[src/rtl/vga_ctrl_regs.sv]
// AXI4-Lite slave register bank for the VGA controller: byte-strobed writable
// control words, read-only status words and a per-register write pulse.
module vga_ctrl_regs #(
  parameter int                    C_NUM_REGS   = 8,
  parameter int                    C_ADDR_WIDTH = 6,
  parameter logic [C_NUM_REGS-1:0] C_RO_MASK    = '0,
  parameter logic [31:0]           C_RESET_VAL  = 32'h0000_0000
) (
  input  logic                       ACLK,
  input  logic                       ARESETN,
  input  logic [C_ADDR_WIDTH-1:0]    AWADDR,
  input  logic [2:0]                 AWPROT,
  input  logic                       AWVALID,
  output logic                       AWREADY,
  input  logic [31:0]                WDATA,
  input  logic [3:0]                 WSTRB,
  input  logic                       WVALID,
  output logic                       WREADY,
  output logic [1:0]                 BRESP,
  output logic                       BVALID,
  input  logic                       BREADY,
  input  logic [C_ADDR_WIDTH-1:0]    ARADDR,
  input  logic [2:0]                 ARPROT,
  input  logic                       ARVALID,
  output logic                       ARREADY,
  output logic [31:0]                RDATA,
  output logic [1:0]                 RRESP,
  output logic                       RVALID,
  input  logic                       RREADY,
  output logic [32*C_NUM_REGS-1:0]   reg_out,
  input  logic [32*C_NUM_REGS-1:0]   status_in,
  output logic [C_NUM_REGS-1:0]      wr_pulse
);

  localparam int         IDX_W       = C_ADDR_WIDTH - 2;
  localparam logic [1:0] RESP_OKAY   = 2'b00;
  localparam logic [1:0] RESP_SLVERR = 2'b10;

  logic                  run_r;
  logic                  awready_r;
  logic                  bvalid_r;
  logic [1:0]            bresp_r;
  logic [C_NUM_REGS-1:0] wr_pulse_r;
  logic                  arready_r;
  logic                  rvalid_r;
  logic [1:0]            rresp_r;
  logic [31:0]           rdata_r;
  logic [31:0]           regs_r [C_NUM_REGS];

  logic [IDX_W-1:0]      aw_idx_s;
  logic [IDX_W-1:0]      ar_idx_s;
  logic [C_NUM_REGS-1:0] wr_hit_s;
  logic [C_NUM_REGS-1:0] rd_hit_s;
  logic [C_NUM_REGS-1:0] wr_sel_s;
  logic [31:0]           rd_word_s [C_NUM_REGS];
  logic [31:0]           rd_data_s;
  logic                  wr_ok_s;
  logic                  rd_ok_s;
  logic                  unused_s;

  assign aw_idx_s = AWADDR[C_ADDR_WIDTH-1:2];
  assign ar_idx_s = ARADDR[C_ADDR_WIDTH-1:2];

  // Read-only words expose live status; their storage is never written.
  genvar g;
  generate
    for (g = 0; g < C_NUM_REGS; g++) begin : g_reg
      assign wr_hit_s[g]          = (int'(aw_idx_s) == g);
      assign rd_hit_s[g]          = (int'(ar_idx_s) == g);
      assign rd_word_s[g]         = C_RO_MASK[g] ? status_in[32*g +: 32] : regs_r[g];
      assign reg_out[32*g +: 32]  = C_RO_MASK[g] ? 32'h0000_0000 : regs_r[g];
    end
  endgenerate

  assign wr_sel_s = wr_hit_s & ~C_RO_MASK;
  assign wr_ok_s  = |wr_sel_s;
  assign rd_ok_s  = |rd_hit_s;
  assign unused_s = ^{AWADDR[1:0], ARADDR[1:0], AWPROT, ARPROT, status_in};

  // Read data mux; an out-of-range index selects nothing and yields zero
  always_comb begin
    rd_data_s = 32'h0000_0000;
    for (int i = 0; i < C_NUM_REGS; i++) begin
      rd_data_s = rd_data_s | (rd_hit_s[i] ? rd_word_s[i] : 32'h0000_0000);
    end
  end

  // Holds off handshakes until the first edge after reset release
  always_ff @(posedge ACLK or negedge ARESETN) begin
    if (!ARESETN) begin
      run_r <= 1'b0;
    end else begin
      run_r <= 1'b1;
    end
  end

  // Write accept, commit response and one-cycle write pulse
  always_ff @(posedge ACLK or negedge ARESETN) begin
    if (!ARESETN) begin
      awready_r  <= 1'b0;
      bvalid_r   <= 1'b0;
      bresp_r    <= RESP_OKAY;
      wr_pulse_r <= '0;
    end else begin
      awready_r  <= run_r && AWVALID && WVALID && !awready_r && !bvalid_r;
      wr_pulse_r <= '0;
      if (awready_r) begin
        bvalid_r   <= 1'b1;
        bresp_r    <= wr_ok_s ? RESP_OKAY : RESP_SLVERR;
        wr_pulse_r <= wr_sel_s;
      end else if (bvalid_r && BREADY) begin
        bvalid_r <= 1'b0;
      end
    end
  end

  // Register storage with per-byte strobes
  always_ff @(posedge ACLK or negedge ARESETN) begin
    if (!ARESETN) begin
      for (int i = 0; i < C_NUM_REGS; i++) begin
        regs_r[i] <= C_RESET_VAL;
      end
    end else begin
      for (int i = 0; i < C_NUM_REGS; i++) begin
        for (int k = 0; k < 4; k++) begin
          if (awready_r && wr_sel_s[i] && WSTRB[k]) begin
            regs_r[i][8*k +: 8] <= WDATA[8*k +: 8];
          end
        end
      end
    end
  end

  // Read accept and response capture; same-edge writes are not yet visible
  always_ff @(posedge ACLK or negedge ARESETN) begin
    if (!ARESETN) begin
      arready_r <= 1'b0;
      rvalid_r  <= 1'b0;
      rresp_r   <= RESP_OKAY;
      rdata_r   <= 32'h0000_0000;
    end else begin
      arready_r <= run_r && ARVALID && !arready_r && !rvalid_r;
      if (arready_r) begin
        rvalid_r <= 1'b1;
        rdata_r  <= rd_data_s;
        rresp_r  <= rd_ok_s ? RESP_OKAY : RESP_SLVERR;
      end else if (rvalid_r && RREADY) begin
        rvalid_r <= 1'b0;
      end
    end
  end

  assign AWREADY  = awready_r;
  assign WREADY   = awready_r;
  assign BVALID   = bvalid_r;
  assign BRESP    = bresp_r;
  assign ARREADY  = arready_r;
  assign RVALID   = rvalid_r;
  assign RRESP    = rresp_r;
  assign RDATA    = rdata_r;
  assign wr_pulse = wr_pulse_r;

endmodule

[config.mk]
export PLATFORM = asap7
export DESIGN_NAME = vga_ctrl_regs
export DESIGN_NICKNAME = d
export VERILOG_FILES = /design/src/rtl/vga_ctrl_regs.sv
export SDC_FILE = /design/constraint.sdc
export NUM_CORES = 1
export LEC_CHECK = 0
export BUFFER_PORTS_ARGS = -buffer_cell BUFx2_ASAP7_75t_R
export CORE_ASPECT_RATIO = 1.75
export CORE_MARGIN = 1
export CORE_UTILIZATION = 47
export CORNER = TC
export CTS_CLUSTER_SIZE = 24
export DETAILED_ROUTE_END_ITERATION = 10
export HOLD_SLACK_MARGIN = 3.0
export PLACE_DENSITY_LB_ADDON = 0.25
export SLEW_MARGIN = 0
export SYNTH_ARGS = -nofsm -noshare
export SYNTH_HDL_FRONTEND = slang
export SYNTH_SLANG_ARGS = --single-unit
[constraint.sdc]
# times in ps, capacitances in fF
create_clock -name ACLK -period 270 [get_ports ACLK]
set_clock_uncertainty 5 [all_clocks]
set_input_delay 27 -clock ACLK [delete_from_list [all_inputs] [get_ports ACLK]]
set_output_delay 27 -clock ACLK [all_outputs]
set_load 2 [all_outputs]
# ---- Yosys cells after proc, flatten, opt, wreduce, memory -nomap -nowiden
# Index checks and enable logic that the tools add are counted.
# Widths: inputs -> output; s select.
dict set report totals {
  register_bits 305
  latch_bits 0
  ram_bits 0
  rom_bits 0
  input_bits 317
  out_inout_bits 305
  wordCells 136
  n_memories 0
}
dict set report classes {
  add_sub_neg 0
  n_mul 0
  div 0
  magnitude_cmp 0
  eq_ne 14
  shift 0
  muxes 15
  n_bitwise 7
  n_reduce_logical 59
}
# op n
set ops {}
lappend ops {{$mux 32} 8}
lappend ops {{$or 32x32->32} 7}
lappend ops {{$logic_and 1x1->1} 49}
lappend ops {{$eq 4x4->1 const B} 8}
lappend ops {{$eq 4x3->1 const B} 4}
lappend ops {{$reduce_or 8->1} 2}
lappend ops {{$eq 4x2->1 const B} 2}
lappend ops {{$logic_not 4->1} 2}
lappend ops {{$mux 8} 1}
lappend ops {{$logic_not 1->1} 4}
lappend ops {{$mux 1} 4}
lappend ops {{$mux 2} 2}
lappend ops {{$reduce_bool 2->1} 2}

# ---- Logic depth before layout (Yosys ltp)
dict set report logic_depth {
  ltp_word 9
  ltp_mapped 7
  mapped_depth_nobuf 5
}

# ---- Worst setup path after synthesis
# No wires, ideal clock.
dict set report synth_timing {
  kind {reg2reg}
  start {register awready_r, in the netlist AWREADY}
  end {register regs_r, in the netlist reg_out[12]}
  setup_time_ps 18.9
  arrival_time_ps 241.8
  required_time_ps 246.1
  slack_ps 4.2
  stages_incl_launch_ff 8
  n_path_buf 3
  synth_period_minus_slack_ps 265.8
  path_cell_list {DFFASRHQNx1 INVx2 BUFx4f AND3x1 BUFx6f BUFx3 AO21x1 OA21x2}
}
dict set report synth_via {
  elab_chain_cells 2
}
# item line
set synth_lines {}
lappend synth_lines {{start, declared} 40} ;# logic awready_r;
lappend synth_lines {{start signal, assigned} 105} ;# awready_r <= run_r && AWVALID && WVALID && !awready_r && !bvalid_r;
lappend synth_lines {{$logic_and 1x1->1 (2 in a row)} 126} ;# if (awready_r && wr_sel_s[i] && WSTRB[k]) begin
lappend synth_lines {{end signal, assigned by index} 127} ;# regs_r[i][8*k +: 8] <= WDATA[8*k +: 8];
lappend synth_lines {{end, declared} 48} ;# logic [31:0] regs_r [C_NUM_REGS];
# Every way passes these cells.
# A chain may end at the register's enable or synchronous reset.

# ---- Final worst setup path
dict set report layout_timing {
  start {register awready_r, in the netlist AWREADY}
  end {register regs_r, in the netlist reg_out[122]}
}
# Same word-level chain as after synthesis.

==> run metrics <==
Max Fclk=3.72 GHz; DRT antenna net count=0; per-cell routed wire length=2.74 um; largest net degree at the start of global routing=69; Final #Nets=2595; worst path required time=333 ps; leakage=219 nW; RSZ-0062 raised after global routing=true; vias per std cell=7.36; Worst-path clk slew=23 ps; root buf cell=BUFx8; total track usage=14.1%; synthesis-to-finish area growth=28.0%; DR DRC count=0; M4 Routed Length=981 um; Final Cell Area=282 sq um; Yosys cell types=28; crit path time final=269 ps; Die Wd=18.4 um; Hold WS=5.85 ps; Ports=622; total negative setup slack=0 ps; sequential share of the synthesized area=52.1%; Post-Syn Area=220 sq um; Post-Layout Cell Count=2493; Rel. slew slack=62.7%; die area=563 sq um; flops & latches, synth=303; final hold violation count=0; Initial DRC Count=386; vias in the first global route=16500; gp weighted congestion=0.581; clock sinks=303; Max H-tree Level=1; placed cell area=265 sq um; Placed Instances=2330; Hold Crit Class=primary input to flop; drt first pass iters=4; startpoint types=flop; Slowest Stage Delay on Critical Path=69 ps; Slew Viols, Final=0; worst-case clock buffer depth=3; FF-to-FF setup slack=1 ps; clock latency on the worst-skew pair=87 ps; share of layout cells above drive strength 1=35.7%; # rows=105; Worst Tran Pin Value=119 ps; grt total ovfl=0; Crit path arrival time=331 ps; delay-heaviest family, CP=buffers and inverters; DR WL M3=3570 um; Detailed Route WL=6820 um; vias post-DR=18400; Max Cap Viol=0; Avg Inst Size Synth=0.148 sq um; Critical Path Fanout Max=36; diode count=0; final period utilization=99.5%; first-pass GRT wire length=9930 um; number of synthesis warnings=1; post-layout util=61.0%; PwrDens=10300 nW/um^2; Mapped Cells=1487; # setup viols final=0; Setup crit end kind=flop; Setup CP Type=flop to flop; Core Box Area=462 sq um; Peak VDD IR=8.54 mV; DPL Wire Length=4820 um; initial core utilization=47.6%; Port Buffers=353; die height=30.6 um; worst path cell trace=INVx3 > BUFx6f > AND3x1 > BUFx10 > AO21x1 > OA21x2; CP max stage cell=DFFASRHQNx1; DRT M2 WL=2090 um; worst path buffer plus inverter count=3; CTS tree=done; TritonCTS Buffers=16; status=complete, no violations
repair_timing:
action                     4_1_cts  5_1_grt
pin swaps                        0        4
hold endpoints to repair       337        1
hold buffers                   133        1
setup buffers                    0        6
setup endpoints to repair       59       64
per-layer routing:
layer	track usage [%]	up-vias	part of all wire (%)
M1	-	6236	-
M2	30.1	10100	31
M3	31.5	1793	52
M4	4.55	182	14
M5	2.48	2	2.6
M6	0	0	0.088
M7	0	-	0
power breakdown:
part / internal (mW) / leakage (nW) / switching (mW)
sequential: 1.14 / 49.1 / 0.109
clock: 0.414 / 8.30 / 0.447
combinational: 0.363 / 161 / 0.432
cells in the mapped netlist, drive strengths merged:
cell       count  area [sq um]
AND2          14          1.46
AND3         131          11.5
AND4          40          4.08
AND5           1         0.117
AO21         258          22.6
AOI211        32          5.60
BUF           95          8.81
DFFASRHQN    303           115
INV          312          13.7
NAND2         25          2.19
NOR2          67          5.86
OA21          66          6.74
OA22          96          14.0
OA221         32          7.46
OAI21          2         0.233
OR2            2         0.175
OR3            6         0.525
OR4            2         0.219
OR5            1         0.117
TIEHI          1        0.0437
TIELO          1        0.0437
cell families (layout without fill, tap and decap cells):
logic type / after synthesis / count (layout) / synth area share [%]
AO/OA/AOI/OAI: 486 / 486 / 25.7
other: 2 / 306 / 0.0397
buffers and inverters: 407 / 899 / 10.2
AND/OR/NAND/NOR: 289 / 289 / 11.9
flip-flops: 303 / 303 / 52.1
path summary, 6_finish.rpt:
path | cells after the start | start | endpoint
worst max-delay path | 6 | AWREADY$_DFF_PN0_ | reg_out[122]$_DFFE_PN0P_
worst min-delay path | 4 | ARADDR[5] | RDATA[14]$_DFFE_PN0P_
worst max register to register | 6 | AWREADY$_DFF_PN0_ | reg_out[122]$_DFFE_PN0P_
worst min register to register | 1 | RDATA[15]$_DFFE_PN0P_ | RDATA[15]$_DFFE_PN0P_
max in group asynchronous | 5 | ARESETN | reg_out[32]$_DFFE_PN0P_
min in group asynchronous | 5 | ARESETN | reg_out[237]$_DFFE_PN0P_
worst min-delay path, stage by stage:
cell and delay (ps):
BUFx2 16, AND2x2 22, BUFx6f 28, AOI211x1 17
layout by cell type, fill, tap and decap left out, types with 9 or more instances in the layout:
| master | Yosys | final |
|---|---|---|
| DFFASRHQNx1 | 303 | 303 |
| AND3x1 | 131 | 131 |
| INVx1 | 306 | 306 |
| NOR2x1 | 67 | 67 |
| OA21x2 | 66 | 66 |
| OA221x2 | 32 | 32 |
| AOI211x1 | 32 | 32 |
| AO21x1 | 258 | 258 |
| AND4x1 | 40 | 39 |
| AND2x2 | 10 | 9 |
| BUFx3 | 24 | 40 |
| OA22x2 | 96 | 96 |
| BUFx6f | 12 | 36 |
| BUFx2 | 54 | 489 |
| TIEHIx1 | 1 | 304 |
| NAND2x2 | 0 | 11 |
| BUFx16f | 0 | 14 |
| NAND2x1 | 25 | 14 |
through the flow:
step	setup slack, ps	power, mW
4_1_cts	-3.08	2.90
3_3_place_gp	-8.80	2.02
3_5_place_dp	-10.5	2.03
6_report	1.23	2.91
2_1_floorplan	4.25	1.72
5_1_grt	-0.869	2.99
layout make-up:
type / instances / area [sq um]
Tie cell: 306 / 13.4
Fill cell: 2432 / 180
Sequential cell: 303 / 115
Timing Repair Buffer: 564 / 44.8
Clock inverter: 1 / 0.0729
Clock buffer: 22 / 5.38
Multi-Input combinational cell: 775 / 83.6
Inverter: 312 / 13.7
Tap cell: 210 / 6.12
sequential cells by signal, summed over array words and instances, names as in the netlist:
register and cells:
reg_out 256, AWREADY 1, BRESP 1, run_r 1
RVALID 1, wr_pulse 8, RDATA 32, BVALID 1
ARREADY 1, RRESP 1
Note: power is estimated with default switching activity, not from simulation.
